The PDK used here is ASAP7 with modified .lib files: the timing, capacitance and power values were changed, while the .lef, .gds and wire RC files are unchanged. All results below are for the modified .lib, and differ from what the original PDK gives.

`src/rtl/jtcop_pkg.sv`:
```
// Shared definitions for the object DMA and the object renderer that reads
// the buffer it fills.
package jtcop_pkg;

    typedef enum logic [2:0] {
        IDLE = 3'd0,
        REQ  = 3'd1,
        WAIT = 3'd2,
        COPY = 3'd3,
        DONE = 3'd4
    } objdma_state_t;

    // Default object RAM geometry: 2**10 words of 16 bits.
    localparam int OBJDMA_AW    = 10;
    localparam int OBJDMA_WORDS = 1 << OBJDMA_AW;

    // Number of words moved by one copy for a given address width.
    function automatic int objdma_words(input int aw);
        return 1 << aw;
    endfunction

endpackage

```
`src/rtl/jtcop_objdma.sv`:
```
// Object DMA: on an obj_copy strobe it requests the CPU bus, waits for the
// grant with the address strobe released, then copies the whole object RAM
// into the object buffer, one word per cen tick.
//
// Bus handshake: BRn goes low with the request; the copy starts only on a
// cen tick that sees BGn=0 and ASn=1 together, at which point BGACKn is
// asserted and BRn released. BGACKn is held low until the last word has
// been written, whatever BGn does meanwhile.
module jtcop_objdma
    import jtcop_pkg::*;
#(
    parameter int AW = OBJDMA_AW
)(
    input  logic          clk,
    input  logic          rst,
    input  logic          cen,
    input  logic          obj_copy,
    input  logic          ASn,
    input  logic          BGn,
    output logic          BRn,
    output logic          BGACKn,
    output logic          busy,
    output logic [AW-1:0] src_addr,
    input  logic [15:0]   src_dout,
    output logic [AW-1:0] dst_addr,
    output logic [15:0]   dst_din,
    output logic          dst_we,
    output objdma_state_t dbg_state
);

    // One extra bit so the count can reach the word total without wrapping.
    localparam logic [AW:0] WORDS = (AW+1)'(objdma_words(AW));

    objdma_state_t st, st_nxt;
    logic          obj_copy_l;
    logic          pending;
    logic          rd_valid;   // src_dout holds data for the previous address
    logic          we_r;
    logic [AW:0]   cnt;        // words written so far in this copy
    logic          req;

    assign req       = cen & obj_copy & ~obj_copy_l;
    assign dst_we    = we_r & cen;
    assign dbg_state = st;

    // Next-state decode.
    always_comb begin
        st_nxt = st;
        case (st)
            IDLE:    if (req) st_nxt = REQ;
            REQ:     if (!obj_copy) st_nxt = WAIT;
            WAIT:    if (!BGn && ASn) st_nxt = COPY;
            COPY:    if (cnt == WORDS) st_nxt = DONE;
            DONE:    st_nxt = pending ? REQ : IDLE;
            default: st_nxt = IDLE;
        endcase
    end

    // State register.
    always_ff @(posedge clk) begin
        if (rst)      st <= IDLE;
        else if (cen) st <= st_nxt;
    end

    // Bus signals, request tracking and the copy datapath.
    always_ff @(posedge clk) begin
        if (rst) begin
            obj_copy_l <= 1'b1;   // a strobe already high at release is no edge
            pending    <= 1'b0;
            rd_valid   <= 1'b0;
            we_r       <= 1'b0;
            cnt        <= '0;
            BRn        <= 1'b1;
            BGACKn     <= 1'b1;
            busy       <= 1'b0;
            src_addr   <= '0;
            dst_addr   <= '0;
            dst_din    <= '0;
        end else if (cen) begin
            obj_copy_l <= obj_copy;
            we_r       <= 1'b0;

            if (st == DONE)
                pending <= 1'b0;
            else if (req && (st == REQ || st == WAIT || st == COPY))
                pending <= 1'b1;

            case (st)
                IDLE: begin
                    if (st_nxt == REQ) begin
                        BRn  <= 1'b0;
                        busy <= 1'b1;
                    end
                end
                WAIT: begin
                    if (st_nxt == COPY) begin
                        BRn      <= 1'b1;
                        BGACKn   <= 1'b0;
                        cnt      <= '0;
                        src_addr <= '0;
                        rd_valid <= 1'b0;
                    end
                end
                COPY: begin
                    if (st_nxt == DONE) begin
                        BGACKn <= 1'b1;
                        // Stay busy when another copy is already queued.
                        busy   <= pending | req;
                    end else begin
                        src_addr <= src_addr + 1'b1;
                        rd_valid <= 1'b1;
                        if (rd_valid) begin
                            we_r     <= 1'b1;
                            dst_addr <= cnt[AW-1:0];
                            dst_din  <= src_dout;
                            cnt      <= cnt + 1'b1;
                        end
                    end
                end
                DONE: begin
                    if (st_nxt == REQ) begin
                        BRn  <= 1'b0;
                        busy <= 1'b1;
                    end else begin
                        busy <= 1'b0;
                    end
                end
                default: ;
            endcase
        end
    end

endmodule

```
`config.mk`:
```
export PLATFORM = asap7
export DESIGN_NAME = jtcop_objdma
export DESIGN_NICKNAME = d
export VERILOG_FILES = /design/src/rtl/jtcop_pkg.sv /design/src/rtl/jtcop_objdma.sv
export SDC_FILE = /design/constraint.sdc
export NUM_CORES = 1
export LEC_CHECK = 0
export BUFFER_PORTS_ARGS = -buffer_cell BUFx2_ASAP7_75t_R
export CORE_UTILIZATION = 50
export CORNER = TC
export CTS_BUF_LIST = BUFx4_ASAP7_75t_R
export CTS_CLUSTER_SIZE = 25
export DETAILED_ROUTE_END_ITERATION = 16
export GPL_TIMING_DRIVEN = 0
export PLACE_DENSITY = 0.74
export SLEW_MARGIN = 20
export SYNTH_ARGS = -nofsm -noshare
export SYNTH_HDL_FRONTEND = slang
export SYNTH_SLANG_ARGS = --single-unit
export TC_NLDM_LIB_FILES = /design/modified/asap7sc7p5t_AO_RVT_TT_nldm_211120.lib /design/modified/asap7sc7p5t_INVBUF_RVT_TT_nldm_220122.lib /design/modified/asap7sc7p5t_OA_RVT_TT_nldm_211120.lib /design/modified/asap7sc7p5t_SIMPLE_RVT_TT_nldm_211120.lib /design/modified/asap7sc7p5t_SEQ_RVT_TT_nldm_220123.lib
```
`constraint.sdc`:
```
# times in ps, capacitances in fF
create_clock -name clk -period 490 [get_ports clk]
set_input_delay 24.5 -clock clk [delete_from_list [all_inputs] [get_ports clk]]
set_output_delay 24.5 -clock clk [all_outputs]
set_load 2 [all_outputs]
```
`asap7_excerpts/config.mk`:
```
# Some lines of asap7/config.mk
# The design's config.mk overrides what is set with ?=.
export DONT_USE_CELLS          = *x1p*_ASAP7* *xp*_ASAP7*
export DONT_USE_CELLS          += SDF* ICG*
export IO_PLACER_H             ?= M4
export IO_PLACER_V             ?= M5
export MIN_ROUTING_LAYER       ?= M2
export MIN_CLK_ROUTING_LAYER   ?= M4
export MAX_ROUTING_LAYER       ?= M7
```
`asap7_excerpts/tech.lef`:
```
# Some lines of asap7/lef/asap7_tech_1x_201209.lef
LAYER M1
  TYPE ROUTING ;
  DIRECTION VERTICAL ;
  PITCH 0.036 ;
  WIDTH 0.018 ;
END M1
LAYER M2
  TYPE ROUTING ;
  DIRECTION HORIZONTAL ;
  WIDTH 0.018 ;
  PITCH 0.045 0.036 ;
END M2
LAYER M3
  TYPE ROUTING ;
  DIRECTION VERTICAL ;
  PITCH 0.036 ;
  WIDTH 0.018 ;
END M3
LAYER M4
  TYPE ROUTING ;
  DIRECTION HORIZONTAL ;
  PITCH 0.048 ;
  WIDTH 0.024 ;
END M4
LAYER M5
  TYPE ROUTING ;
  DIRECTION VERTICAL ;
  PITCH 0.048 ;
  WIDTH 0.024 ;
END M5
LAYER M6
  TYPE ROUTING ;
  DIRECTION HORIZONTAL ;
  PITCH 0.064 ;
  WIDTH 0.032 ;
END M6
LAYER M7
  TYPE ROUTING ;
  DIRECTION VERTICAL ;
  PITCH 0.064 ;
  WIDTH 0.032 ;
  TYPE ROUTING ;
  DIRECTION VERTICAL ;
END M7
# Some lines of asap7/lef/asap7sc7p5t_28_R_1x_220121a.lef
SITE asap7sc7p5t
  CLASS CORE ;
  SIZE 0.054 BY 0.270 ;
END asap7sc7p5t
```
`asap7_excerpts/setRC.tcl`:
```
# Some lines of asap7/setRC.tcl
# Resistance in kohm and capacitance in fF, per um of wire. Final timing uses extracted values instead.
set_layer_rc -layer M2 -resistance 4.62311E-02 -capacitance 1.84542E-01
set_layer_rc -layer M3 -resistance 3.63251E-02 -capacitance 1.53955E-01
set_layer_rc -layer M4 -resistance 2.03083E-02 -capacitance 1.89434E-01
set_layer_rc -layer M5 -resistance 1.93005E-02 -capacitance 1.71593E-01
set_layer_rc -layer M6 -resistance 1.18619E-02 -capacitance 1.76146E-01
set_layer_rc -layer M7 -resistance 1.25311E-02 -capacitance 1.47030E-01
set_wire_rc -signal -resistance 3.23151E-02 -capacitance 1.73323E-01
set_wire_rc -clock -resistance 5.13971E-02 -capacitance 1.44549E-01
```
`asap7_excerpts/modified/cells.lib`:
```
/* Modified .lib (not the original ASAP7 values) */
/* An excerpt, not the whole library; the values are the modified ones that the flow read. Cells:
   for some kinds of gate, the type with the most total area after synthesis of the first run. Some
   cells of the worst setup path after synthesis of the first run are included. Delay tables are
   given for some arcs of that path, cut to the rows and columns near its slews and loads. Where
   several tables fit an arc's edges, the slowest sets its delay; tables that set no delay on this
   path are left out. The other tables are samples, cut to their first index points. Units and
   nominal conditions, the same in each file, are given once. Everything else is left out. */
/* /design/modified/asap7sc7p5t_AO_RVT_TT_nldm_211120.lib (modified) */
library (asap7sc7p5t_AO_RVT_TT_nldm_211120) {
  delay_model : table_lookup;
  capacitive_load_unit (1,ff);
  leakage_power_unit : "1pW";
  time_unit : "1ps";
  voltage_unit : "1V";
  input_threshold_pct_fall : 50;
  input_threshold_pct_rise : 50;
  nom_voltage : 0.7;
  output_threshold_pct_fall : 50;
  output_threshold_pct_rise : 50;
  slew_lower_threshold_pct_fall : 10;
  slew_lower_threshold_pct_rise : 10;
  slew_upper_threshold_pct_fall : 90;
  slew_upper_threshold_pct_rise : 90;
  lu_table_template (delay_template_7x7_x1) {
    variable_1 : input_net_transition;
    variable_2 : total_output_net_capacitance;
  }
  cell (AO21x1_ASAP7_75t_R) {
    area : 0.08748;
    leakage_power () {
      value : 195.346;
    }
    pin (Y) {
      direction : output;
      function : "(A1 * A2) + (B)";
      timing () {
        related_pin : "A1";
        timing_sense : positive_unate;
        timing_type : combinational;
        cell_rise (delay_template_7x7_x1) {
          index_1 ("5, 10");
          index_2 ("0.72, 1.44");
          values ( \
            "19.6893, 23.5539", \
            "20.9976, 24.8603" \
          );
        }
      }
    }
    pin (A1) {
      direction : input;
      capacitance : 0.550465;
    }
    pin (A2) {
      direction : input;
      capacitance : 0.56432;
    }
    pin (B) {
      direction : input;
      capacitance : 0.56503;
    }
  }
}
/* /design/modified/asap7sc7p5t_INVBUF_RVT_TT_nldm_220122.lib (modified) */
library (asap7sc7p5t_INVBUF_RVT_TT_nldm_211120) {
  lu_table_template (delay_template_7x7_x1) {
    variable_1 : input_net_transition;
    variable_2 : total_output_net_capacitance;
  }
  cell (BUFx3_ASAP7_75t_R) {
    area : 0.08748;
    pin (Y) {
      direction : output;
      function : "A";
      timing () {
        related_pin : "A";
        timing_sense : positive_unate;
        timing_type : combinational;
        cell_fall (delay_template_7x7_x1) {
          index_1 ("10, 20, 40");
          index_2 ("1.44, 2.88, 5.76");
          values ( \
            "17.7829, 19.9494, 23.5939", \
            "21.3618, 23.5093, 27.1336", \
            "27.3817, 29.6409, 33.3854" \
          );
        }
      }
    }
    pin (A) {
      direction : input;
      capacitance : 0.484784;
    }
  }
  cell (BUFx6f_ASAP7_75t_R) {
    area : 0.1458;
    leakage_power () {
      value : 437.921;
    }
    pin (Y) {
      direction : output;
      function : "A";
    }
    pin (A) {
      direction : input;
      capacitance : 0.92621;
    }
  }
  cell (INVx1_ASAP7_75t_R) {
    area : 0.04374;
    leakage_power () {
      value : 85.4352;
    }
    pin (Y) {
      direction : output;
      function : "!A";
      timing () {
        related_pin : "A";
        timing_sense : negative_unate;
        timing_type : combinational;
        cell_rise (delay_template_7x7_x1) {
          index_1 ("5, 10");
          index_2 ("0.72, 1.44");
          values ( \
            "10.0154, 14.2698", \
            "12.6141, 16.8431" \
          );
        }
      }
    }
    pin (A) {
      direction : input;
      capacitance : 0.564134;
    }
  }
}
/* /design/modified/asap7sc7p5t_OA_RVT_TT_nldm_211120.lib (modified) */
library (asap7sc7p5t_OA_RVT_TT_nldm_211120) {
  lu_table_template (delay_template_7x7_x1) {
    variable_1 : input_net_transition;
    variable_2 : total_output_net_capacitance;
  }
  power_lut_template (power_template_7x7_x1) {
    variable_1 : input_transition_time;
    variable_2 : total_output_net_capacitance;
  }
  cell (OA211x2_ASAP7_75t_R) {
    area : 0.11664;
    leakage_power () {
      value : 242.422;
    }
    pin (Y) {
      direction : output;
      function : "(A1 * B * C) + (A2 * B * C)";
      timing () {
        related_pin : "B";
        timing_sense : positive_unate;
        timing_type : combinational;
        when : "(A1 * !A2 * C)";
        cell_rise (delay_template_7x7_x1) {
          index_1 ("5, 10, 20, 40");
          index_2 ("1.44, 2.88");
          values ( \
            "47.0431, 54.2992", \
            "49.2793, 56.5278", \
            "53.465, 60.71", \
            "61.7316, 68.8431" \
          );
        }
      }
      internal_power () {
        related_pin : "C";
        when : "(!A1 * A2 * B)";
        rise_power (power_template_7x7_x1) {
          index_1 ("5, 10");
          index_2 ("1.44, 2.88, 5.76");
          values ( \
            "0.211643, 0.218595, 0.227477", \
            "0.209426, 0.216535, 0.226027" \
          );
        }
      }
    }
    pin (A1) {
      direction : input;
      capacitance : 0.400235;
    }
    pin (A2) {
      direction : input;
      capacitance : 0.423865;
    }
    pin (B) {
      direction : input;
      capacitance : 0.322926;
    }
    pin (C) {
      direction : input;
      capacitance : 0.331652;
    }
  }
}
/* /design/modified/asap7sc7p5t_SIMPLE_RVT_TT_nldm_211120.lib (modified) */
library (asap7sc7p5t_SIMPLE_RVT_TT_nldm_211120) {
  lu_table_template (delay_template_7x7_x1) {
    variable_1 : input_net_transition;
    variable_2 : total_output_net_capacitance;
  }
  power_lut_template (power_template_7x7_x1) {
    variable_1 : input_transition_time;
    variable_2 : total_output_net_capacitance;
  }
  cell (AND2x2_ASAP7_75t_R) {
    area : 0.08748;
    leakage_power () {
      value : 191.726;
    }
    pin (Y) {
      direction : output;
      function : "(A * B)";
    }
    pin (A) {
      direction : input;
      capacitance : 0.425327;
    }
    pin (B) {
      direction : input;
      capacitance : 0.463163;
    }
  }
  cell (AND4x1_ASAP7_75t_R) {
    area : 0.10206;
    pin (Y) {
      direction : output;
      function : "(A * B * C * D)";
      timing () {
        related_pin : "A";
        timing_sense : positive_unate;
        timing_type : combinational;
        cell_rise (delay_template_7x7_x1) {
          index_1 ("40, 80, 160");
          index_2 ("0.72, 1.44");
          values ( \
            "54.4321, 60.8939", \
            "65.5114, 72.0067", \
            "81.9602, 88.5622" \
          );
        }
      }
    }
    pin (A) {
      direction : input;
      capacitance : 0.523266;
    }
    pin (B) {
      direction : input;
      capacitance : 0.486218;
    }
    pin (C) {
      direction : input;
      capacitance : 0.483388;
    }
    pin (D) {
      direction : input;
      capacitance : 0.499646;
    }
  }
  cell (NAND2x1_ASAP7_75t_R) {
    area : 0.08748;
    leakage_power () {
      value : 135.029;
    }
    pin (Y) {
      direction : output;
      function : "(!A) + (!B)";
      timing () {
        related_pin : "B";
        timing_sense : negative_unate;
        timing_type : combinational;
        cell_rise (delay_template_7x7_x1) {
          index_1 ("10, 20");
          index_2 ("0.72, 1.44, 2.88");
          values ( \
            "14.7349, 19.0945, 27.6113", \
            "19.2972, 24.3309, 32.8447" \
          );
        }
      }
    }
    pin (A) {
      direction : input;
      capacitance : 0.960478;
    }
    pin (B) {
      direction : input;
      capacitance : 0.960621;
    }
  }
  cell (NOR2x1_ASAP7_75t_R) {
    area : 0.08748;
    leakage_power () {
      value : 98.4754;
    }
    pin (Y) {
      direction : output;
      function : "(!A * !B)";
    }
    pin (A) {
      direction : input;
      capacitance : 0.730993;
    }
    pin (B) {
      direction : input;
      capacitance : 0.742541;
    }
  }
  cell (NOR2x2_ASAP7_75t_R) {
    area : 0.1458;
    pin (Y) {
      direction : output;
      function : "(!A * !B)";
      timing () {
        related_pin : "B";
        timing_sense : negative_unate;
        timing_type : combinational;
        cell_fall (delay_template_7x7_x1) {
          index_1 ("20, 40, 80");
          index_2 ("2.88, 5.76, 11.52");
          values ( \
            "17.0373, 22.8189, 33.5594", \
            "22.5053, 30.0308, 41.7325", \
            "29.8045, 40.2235, 55.7315" \
          );
        }
      }
    }
    pin (A) {
      direction : input;
      capacitance : 1.40948;
    }
    pin (B) {
      direction : input;
      capacitance : 1.49711;
    }
  }
  cell (OR3x1_ASAP7_75t_R) {
    area : 0.08748;
    leakage_power () {
      value : 110.641;
    }
    pin (Y) {
      direction : output;
      function : "(A) + (B) + (C)";
      internal_power () {
        related_pin : "C";
        rise_power (power_template_7x7_x1) {
          index_1 ("5, 10");
          index_2 ("0.72, 1.44");
          values ( \
            "0.0985304, 0.102653", \
            "0.0948975, 0.0989434" \
          );
        }
      }
    }
    pin (A) {
      direction : input;
      capacitance : 0.496868;
    }
    pin (B) {
      direction : input;
      capacitance : 0.464572;
    }
    pin (C) {
      direction : input;
      capacitance : 0.464812;
    }
  }
  cell (OR3x2_ASAP7_75t_R) {
    area : 0.10206;
    pin (Y) {
      direction : output;
      function : "(A) + (B) + (C)";
      timing () {
        related_pin : "C";
        timing_sense : positive_unate;
        timing_type : combinational;
        cell_rise (delay_template_7x7_x1) {
          index_1 ("20, 40, 80");
          index_2 ("2.88, 5.76");
          values ( \
            "29.9716, 37.2234", \
            "36.5879, 43.901", \
            "45.4776, 52.8732" \
          );
        }
      }
    }
    pin (A) {
      direction : input;
      capacitance : 0.496826;
    }
    pin (B) {
      direction : input;
      capacitance : 0.462934;
    }
    pin (C) {
      direction : input;
      capacitance : 0.487595;
    }
  }
  cell (XNOR2x2_ASAP7_75t_R) {
    area : 0.16038;
    leakage_power () {
      value : 321.69;
    }
    pin (Y) {
      direction : output;
      function : "(A * B) + (!A * !B)";
      timing () {
        related_pin : "A";
        timing_sense : positive_unate;
        timing_type : combinational;
        when : "B";
        cell_rise (delay_template_7x7_x1) {
          index_1 ("5, 10, 20");
          index_2 ("1.44, 2.88, 5.76");
          values ( \
            "22.3441, 26.115, 32.5908", \
            "23.5222, 27.2926, 33.7697", \
            "25.8161, 29.574, 36.027" \
          );
        }
      }
    }
    pin (A) {
      direction : input;
      capacitance : 0.914296;
    }
    pin (B) {
      direction : input;
      capacitance : 0.883927;
    }
  }
}
/* /design/modified/asap7sc7p5t_SEQ_RVT_TT_nldm_220123.lib (modified) */
library (asap7sc7p5t_SEQ_RVT_TT_nldm_220123) {
  lu_table_template (delay_template_7x7) {
    variable_1 : input_net_transition;
    variable_2 : total_output_net_capacitance;
  }
  power_lut_template (passive_power_template_7x1) {
    variable_1 : input_transition_time;
  }
  cell (DFFHQNx1_ASAP7_75t_R) {
    area : 0.2916;
    leakage_power () {
      value : 312.442;
    }
    pin (QN) {
      direction : output;
      function : "IQN";
      timing () {
        related_pin : "CLK";
        timing_sense : non_unate;
        timing_type : rising_edge;
        cell_rise (delay_template_7x7) {
          index_1 ("5, 10, 20");
          index_2 ("2.88, 5.76");
          values ( \
            "108.048, 132.135", \
            "111.184, 135.268", \
            "117.083, 141.168" \
          );
        }
      }
    }
    pin (CLK) {
      direction : input;
      capacitance : 0.436757;
      internal_power () {
        when : "(!D * !QN)";
        fall_power (passive_power_template_7x1) {
          index_1 ("5, 10");
          values ( \
            "0.619744, 0.616037" \
          );
        }
      }
    }
    pin (D) {
      direction : input;
      capacitance : 0.514116;
    }
    ff (IQN,IQNN) {
      clocked_on : "CLK";
      next_state : "!D";
    }
  }
}
```
(results with the modified .lib)
The excerpt's cells in the synthesized netlist of the first run.
Instances and area: DFFHQNx1 (count 57, area of all instances 16.621 sq um); OA211x2 (count 33, area of all instances 3.849 sq um); OR3x1 (count 38, area of all instances 3.324 sq um); BUFx6f (count 22, area of all instances 3.208 sq um); INVx1 (count 52, area of all instances 2.274 sq um); NAND2x1 (count 14, area of all instances 1.225 sq um); AO21x1 (count 13, area of all instances 1.137 sq um); AND2x2 (count 7, area of all instances 0.612 sq um); BUFx3 (count 7, area of all instances 0.612 sq um); NOR2x1 (count 7, area of all instances 0.612 sq um); AND4x1 (count 3, area of all instances 0.306 sq um); OR3x2 (count 3, area of all instances 0.306 sq um); XNOR2x2 (count 1, area of all instances 0.160 sq um); NOR2x2 (count 1, area of all instances 0.146 sq um); types not in the excerpt (25) (count 103, area of all instances 11.562 sq um); all cells (count 361, area of all instances 45.956 sq um).

Worst setup path after synthesis of the first run, arc by arc. No wires, ideal clock.

Path type: register -> register. Clock arrival at the launching flip-flop: 0.0 ps.

Arcs: DFFHQNx1 (pins CLK to QN, transitions rise to rise, input transition 0.0 ps, load capacitance 3.02 fF, arc delay 106.1 ps, arrival at the output 106.1 ps); AND4x1 (pins A to Y, transitions rise to rise, input transition 69.4 ps, load capacitance 1.24 fF, arc delay 67.2 ps, arrival at the output 173.3 ps); AND5x2 (pins E to Y, transitions rise to rise, input transition 31.2 ps, load capacitance 3.63 fF, arc delay 76.3 ps, arrival at the output 249.6 ps); OR3x2 (pins C to Y, transitions rise to rise, input transition 40.5 ps, load capacitance 3.74 fF, arc delay 38.9 ps, arrival at the output 288.5 ps); NOR2x2 (pins B to Y, transitions rise to fall, input transition 24.7 ps, load capacitance 4.26 fF, arc delay 21.3 ps, arrival at the output 309.8 ps); BUFx3 (pins A to Y, transitions fall to fall, input transition 24.9 ps, load capacitance 5.31 fF, arc delay 28.1 ps, arrival at the output 337.9 ps); NAND2x1 (pins B to Y, transitions fall to rise, input transition 16.3 ps, load capacitance 0.32 fF, arc delay 15.0 ps, arrival at the output 352.8 ps); OA211x2 (pins B to Y, transitions rise to rise, input transition 16.3 ps, load capacitance 0.41 fF, arc delay 46.7 ps, arrival at the output 399.6 ps); BUFx2 (pins A to Y, transitions rise to rise, input transition 18.3 ps, load capacitance 0.51 fF, arc delay 18.9 ps, arrival at the output 418.5 ps).

Data arrival time: 418.5 ps. Required time: 464.0 ps. Path slack: 45.5 ps.

(results with the modified .lib)
==> results.txt, run 1 <==
Post-Syn Area per Cell: 0.127 sq um
die area: 134 sq um
Post-DP HPWL: 621 um
IO Port Bufs: 63
register area share after synthesis: 36.2%
CTS tree: built
dominant synthesized flop cell: DFFHQNx1
static leakage: 0.0809 uW
Post-Route WL: 845 um
crit path from: cnt[4]
RSZ-0062 raised after global routing: no
Setup-failing EPs final: 0
core area: 90.3 sq um
CP Max Fanout: 10
worst r2r path cells: 8
vias post-DR: 3273
# rows: 35
CP required: 529 ps
worst hold-check path type: input port to flop
CP endpoint kind: flop
fin util: 60.1%
Layout area overhead: 18.1%
Hold Path Stages: 3
FILL cells: 506
vias in the first global route: 3108
CTS H-tree lvls: 3
Syn Std Cell Area: 46.0 sq um
Synth area leader: DFFHQNx1
routability cong.: 0.521
Worst-path clk slew: 18 ps
Clock Latency Late Sink: 56 ps
Final Hold Vio Count: 0
max-cap viol count: 0
post-synthesis register bit count: 57
Congestion Overflow GR: 0
Gate Count Post-Synth: 361
Starting Density: 50.9%
asr flop ratio synth: 0%
Tightest Pin Transition: 93.4 ps
Slew headroom: 70.8%
Cells after DPL: 494
status: completed
initial drt markers: 85
Yosys top cell area share: 36.2%
top cells by count, synth: 57 x DFFHQNx1, 52 x INVx1, 38 x OR3x1
syn_nets: 383
DRT Pass-1 Iters: 3
Root Driver: BUFx4
ranking of synthesized cells by area: DFFHQNx1 36%, OA211x2 8.4%, OR3x1 7.2%
nets: 461
per-cell routed wire length: 1.64 um
Vias/cell: 6.37
largest net degree at the start of global routing: 11
antenna-violating nets left: 0
n_diodes: 0
FF-to-FF Start: cnt[4]
fin cells: 514
first-pass GRT wire length: 1350 um
fin area: 54.3 sq um
clk sinks: 57
FMAX: 2080 MHz
Clock Path Buffers: 2
critical path class: flop to flop
Ports: 65
fin crit period: 481 ps
top-count cell post-synth: DFFHQNx1
Die Ht: 11.6 um
Setup TNS: 0 ps
clock skew: 3.19 ps
Arrival @ worst endpoint: 520 ps
layout cell share with drive strength beyond 1: 48.2%
Distinct cells, synth: 39
Max IR drop VDD: 1.29 mV
max-slew violations: 0
CTS Buf Count: 9
final period utilization: 98.2%
Placed Instance Area: 52.6 sq um
Ys Warns: 1
Pwr Density: 4640 nW/um^2
die width: 11.6 um
Remaining DRCs: 0
worst hold start: rst
post-CTS resize count: 0
All-Layer GR Usage: 7.70%
Setup crit start kind: flop
==> flip-flops by register name, summed over array words and instances, names as in the netlist <==
register,cells
we_r,1
src_addr,10
BRn,1
cnt,11
busy,1
dbg_state,3
dst_din,16
pending,1
obj_copy_l,1
rd_valid,1
BGACKn,1
dst_addr,10
==> cell families after synthesis <==
group | synth area share [%]
buf+inv | 20.1
compound gates | 21.4
flops | 36.2
simple gates | 22.0
xor+xnor | 0.349
==> report_power, final <==
group          switching (uW)  internal, uW
registers               0.533           150
clock network            47.4          35.3
logic                    9.96          9.04
==> what timing repair did <==
item	in CTS	in global routing
endpoints found under the setup margin	0	2
hold buffers	2	0
setup buffers	0	2
endpoints found under the hold margin	3	0
==> cell type report <==
cell class              instances  area [sq um]  area share (%)
multi-input cells             192          20.1            37.0
flip-flops and latches         57          16.6            30.6
plain buffers                  57          6.77            12.5
repair buffers                 67          4.91            9.05
inverters                      55          2.49            4.59
well taps                      70          2.04            3.76
clock buffers                  10          1.02            1.88
clock inverters                 6         0.365           0.671
==> critical path, cell delays in order, from the launching register on <==
cell,delay (ps)
DFFHQNx1,126
AND4x1,76
AND5x2,81
OR3x2,41
NOR2x2,23
BUFx3,31
NAND2x1,18
OA211x2,49
BUFx2,19
==> worst paths after layout <==
check                endpoint  slack (ps)
setup / recovery  dst_addr[6]           9
hold / removal     obj_copy_l           6
setup reg to reg  dst_addr[6]           9
hold reg to reg           BRn          98
==> cells in the final DEF, fill, tap and decap left out, types with 9 or more instances in the layout <==
cell,n
INVx1,52
DFFHQNx1,57
AOI21x1,9
BUFx4,10
BUFx3,9
OAI21x1,14
BUFx2,87
AO21x1,13
OA211x2,33
OR3x1,38
OA21x2,12
BUFx6f,22
NAND2x1,14
==> metrics by stage <==
| step | hold slack (ps) | worst slack (ps) | power (uW) |
|---|---|---|---|
| final | 6.04 | 8.92 | 252 |
| after global placement | 45.2 | 14.0 | 175 |
| after global routing | 3.57 | 0.392 | 259 |
| after detailed placement | 45.2 | 9.01 | 175 |
| after floorplan | 40.3 | 45.5 | 170 |
| after CTS | 3.79 | 8.45 | 254 |
==> layer usage <==
metal,routed length (um),track usage [%]
M2,347,17.8
M3,392,14.4
M4,60,2.26
M5,44,3.51
M6,0,0
M7,0,0
(Power assumes the default switching activity.)
==> inputs of run 2 (changes only) <==
- CTS_BUF_LIST: BUFx4_ASAP7_75t_R -> not set
(results with the modified .lib)
==> results.txt, run 2 (synthesis gave the netlist of run 1 again) <==
slowest stage cell, crit path: DFFHQNx1
vias post-DR: 3295
Congestion Overflow GR: 0
max-slew violations: 0
Vias/cell: 6.37
M4 Wirelength: 57 um
Seq pwr share: 55.7%
vias in the first global route: 3111
CP Max Fanout: 10
clock skew: 3.81 ps
Worst-path clk slew: 27 ps
Remaining DRCs: 0
layout cell share with drive strength beyond 1: 48.5%
Top Layer Used: M5
M3 Wirelength: 389 um
largest net degree at the start of global routing: 11
Slew headroom: 70.5%
Final Hold Vio Count: 0
FMAX: 2100 MHz
CP required: 527 ps
R2R Setup Slk: 14 ps
crit-path cells: AND4x1 -> AND5x2 -> OR3x2 -> NOR2x2 -> BUFx3 -> NAND2x1 -> OA211x2 -> BUFx2
nets: 464
fin crit period: 476 ps
clock share of power: 37.1%
max FFs per register: 16
CTS H-tree lvls: 3
Clock Path Buffers: 2
first-pass GRT wire length: 1350 um
commonest non-fill, non-tap cell in the layout: BUFx2
Pwr Density: 4870 nW/um^2
Top reg by flops: dst_din
static leakage: 0.0821 uW
core area: 90.3 sq um
Root Driver: BUFx2
die width: 11.6 um
switching pwr: 57.4 uW
RSZ-0062 raised after global routing: no
post-CTS resize count: 0
most frequent cells in the layout: 96 x BUFx2, 57 x DFFHQNx1, 52 x INVx1
Setup TNS: 0 ps
critical path class: flop to flop
CP endpoint kind: flop
Setup-failing EPs final: 0
final period utilization: 97.2%
Starting Density: 50.9%
All-Layer GR Usage: 7.70%
status: completed
Post-Route WL: 844 um
routability cong.: 0.521
max-cap viol count: 0
top flop regs: dst_din (16), cnt (11)
die area: 134 sq um
cell family with the largest share of critical-path delay: simple AND/OR/NAND/NOR gates
CTS Buf Count: 9
# rows: 35
Arrival @ worst endpoint: 513 ps
CTS tree: built
Logic pwr share: 7.1%
Internal Power: 211 uW
Layout area overhead: 19.6%
antenna-violating nets left: 0
Clock Latency Late Sink: 54 ps
Post-DP HPWL: 621 um
fin util: 60.9%
Switching Share: 21.4%
Critical Path Max Stage Delay: 127 ps
Max IR drop VDD: 1.45 mV
worst hold-check path type: input port to flop
DRT Pass-1 Iters: 4
n_diodes: 0
per-cell routed wire length: 1.63 um
Setup crit start kind: flop
wl on M2: 355 um
IO Port Bufs: 63
Ports: 65
initial drt markers: 69
Die Ht: 11.6 um
clk sinks: 57
Tightest Pin Transition: 94.3 ps
CP Buf/Inv Count: 2
[run 2: cell count changes in the layout (fill, tap and decap cells not counted)]
cell     previous run  this run
INVx3               1         0
BUFx3               9        12
BUFx2              87        96
BUFx16f             0         1
INVx2               7         2
BUFx4              10         1
BUFx6f             22        27
[run 2: repair_timing]
item                                   4_1_cts  5_1_grt
endpoints found under the hold margin        4        0
hold buffers                                 2        0
setup buffers                                0        5
setup endpoints to repair                    0        7
[run 2: area by class of cell]
cell class | count | area (sq um)
Timing Repair Buffer | 70 | 5.18
Multi-Input combinational cell | 192 | 20.1
Sequential cell | 57 | 16.6
Buffer | 57 | 6.77
Inverter | 55 | 2.49
Tap cell | 70 | 2.04
Clock buffer | 16 | 1.81
Fill cell | 504 | 35.3
[run 2: final timing paths]
| check | start | endpoint | cells after the start |
|---|---|---|---|
| worst max-delay path | cnt[9] | dst_addr[6] | 8 |
| worst min-delay path | rst | busy | 4 |
| worst max register to register | cnt[9] | dst_addr[6] | 8 |
| worst min register to register | BRn | BRn | 1 |
[run 2: power by group through the flow]
stage	registers, uW	logic (uW)	clock network, uW
3_5_place_dp	156	18.8	0
3_3_place_gp	156	18.7	0
5_1_grt	149	20.0	106
6_report	149	19.1	99.6
4_1_cts	149	19.1	101
2_1_floorplan	156	13.9	0
[run 2: worst reg2reg max path, stage by stage, from the launching register on]
cell	delay, ps
DFFHQNx1	127
AND4x1	69
AND5x2	81
OR3x2	41
NOR2x2	23
BUFx3	31
NAND2x1	19
OA211x2	49
BUFx2	19
[run 2: stage by stage]
step / total power (uW) / setup slack (ps) / std cells / area [sq um] / hold slack (ps)
final: 268 / 13.7 / 517 / 55.0 / 4.93
after floorplan: 170 / 45.5 / 361 / 46.0 / 40.3
after detailed placement: 175 / 9.01 / 494 / 52.6 / 45.2
after global placement: 175 / 14.0 / 494 / 52.6 / 45.2
after global routing: 275 / 7.60 / 517 / 55.0 / 0.0852
after CTS: 269 / 5.97 / 512 / 54.5 / 2.73
[run 2: routing by layer]
layer	GRT usage, %	vias to the layer above
M7	0	-
M4	2.26	48
M3	14.3	168
M5	3.51	0
M6	0	0
M2	17.8	1729
M1	-	1350
==> inputs of run 3 (changes only) <==
- CORE_MARGIN: not set -> 1.5
- PLACE_DENSITY: 0.74 -> 0.82
(results with the modified .lib)
==> results.txt, run 3 (synthesis gave the netlist of run 1 again) <==
status: completed
Ports: 65
layout cell share with drive strength beyond 1: 48.9%
Clock Latency Late Sink: 57 ps
post-placement setup slack: 8.98 ps
slowest stage cell, crit path: DFFHQNx1
Critical Path Max Stage Delay: 131 ps
Top reg by flops: dst_din
Max IR drop VDD: 1.74 mV
most frequent cells in the layout: 98 x BUFx2, 57 x DFFHQNx1, 52 x INVx1
CP endpoint kind: flop
fin crit period: 470 ps
final period utilization: 95.9%
RSZ-0062 raised after global routing: no
cell family with the largest share of critical-path delay: simple AND/OR/NAND/NOR gates
die area: 158 sq um
Slew headroom: 71.4%
max-cap viol count: 0
vias post-DR: 3349
worst hold-check path type: input port to flop
Die Ht: 12.6 um
CP Max Fanout: 10
first-pass GRT wire length: 1450 um
Setup TNS: 0 ps
Setup crit start kind: flop
Starting Density: 50.9%
Worst-path clk slew: 29 ps
Setup-failing EPs final: 0
Remaining DRCs: 0
Arrival @ worst endpoint: 512 ps
Congestion Overflow GR: 0
clk sinks: 57
wl on M2: 364 um
CTS H-tree lvls: 3
Post-Route WL: 893 um
clock skew: 5.91 ps
top flop regs: dst_din (16), cnt (11)
FMAX: 2130 MHz
M3 Wirelength: 427 um
CP Buf/Inv Count: 2
max-slew violations: 0
antenna-violating nets left: 0
post-CTS resize count: 0
CP required: 532 ps
Final Hold Vio Count: 0
max FFs per register: 16
per-cell routed wire length: 1.72 um
largest net degree at the start of global routing: 12
initial drt markers: 45
critical path class: flop to flop
Pwr Total: 270 uW
vias in the first global route: 3129
Tightest Pin Transition: 91.6 ps
# rows: 35
Root Driver: BUFx2
routability cong.: 0.529
fin util: 61.1%
commonest non-fill, non-tap cell in the layout: BUFx2
crit-path cells: AND3x1 -> AND5x2 -> OR3x2 -> NOR2x2 -> BUFx3 -> NAND2x1 -> OA211x2 -> BUFx2
static leakage: 0.0828 uW
Clock Path Buffers: 2
Post-DP HPWL: 681 um
die width: 12.6 um
IO Port Bufs: 63
n_diodes: 0
nets: 467
CTS Buf Count: 9
CTS tree: built
Layout area overhead: 20.1%
DRT Pass-1 Iters: 3
Pwr Density: 4890 nW/um^2
fin worst setup slack: 19.9 ps
M4 Wirelength: 66 um
All-Layer GR Usage: 6.84%
core area: 90.3 sq um
Vias/cell: 6.44
## run 3: metrics by stage
stage | instances | area, sq um | hold WS (ps)
3_5_place_dp | 494 | 52.6 | 43.9
2_1_floorplan | 361 | 46.0 | 40.3
3_3_place_gp | 494 | 52.6 | 43.8
5_1_grt | 520 | 55.2 | 1.61
4_1_cts | 514 | 54.7 | 5.44
6_report | 520 | 55.2 | 7.36
## run 3: repair_timing
| action | 4_1_cts | 5_1_grt |
|---|---|---|
| setup buffers | 0 | 6 |
| hold buffers | 4 | 0 |
| endpoints found under the setup margin | 0 | 3 |
| endpoints found under the hold margin | 4 | 0 |
## run 3: worst paths after layout
check / start / endpoint / slack, ps / cells after the start
max: cnt[3] / dst_addr[5] / 20 / 8
min: obj_copy / obj_copy_l / 7 / 3
max reg2reg: cnt[3] / dst_addr[5] / 20 / 8
min reg2reg: BRn / BRn / 96 / 1
## run 3: report_power, final
part / total, uW / switching (uW) / internal (uW)
clock network: 101 / 52.4 / 48.8
registers: 149 / 0.543 / 149
logic: 19.2 / 10.0 / 9.13
total: 270 / 63.0 / 207
## run 3: cell type report
class | instances | area, sq um
tap | 70 | 2.04
inverter | 55 | 2.49
buffer | 57 | 6.77
clock buffer | 12 | 1.44
fill | 503 | 35.1
clock inverter | 4 | 0.365
multi-input combinational | 192 | 20.1
timing repair buffer | 73 | 5.41
sequential | 57 | 16.6
## run 3: worst register-to-register path: cells and delay by family, from the launching register on
kind	cells	stage delay [ps]
flops	1	131
simple gates	5	225
compound gates	1	49
buf+inv	2	51
## run 3: per-layer routing
| layer | vias up | part of all wire, % | track usage (%) |
|---|---|---|---|
| M7 | - | 0 | 0 |
| M6 | 0 | 0 | 0 |
| M5 | 0 | 3.9 | 2.60 |
| M4 | 45 | 7.4 | 2.01 |
| M3 | 190 | 48 | 13.4 |
| M2 | 1758 | 41 | 15.3 |
| M1 | 1356 | - | - |
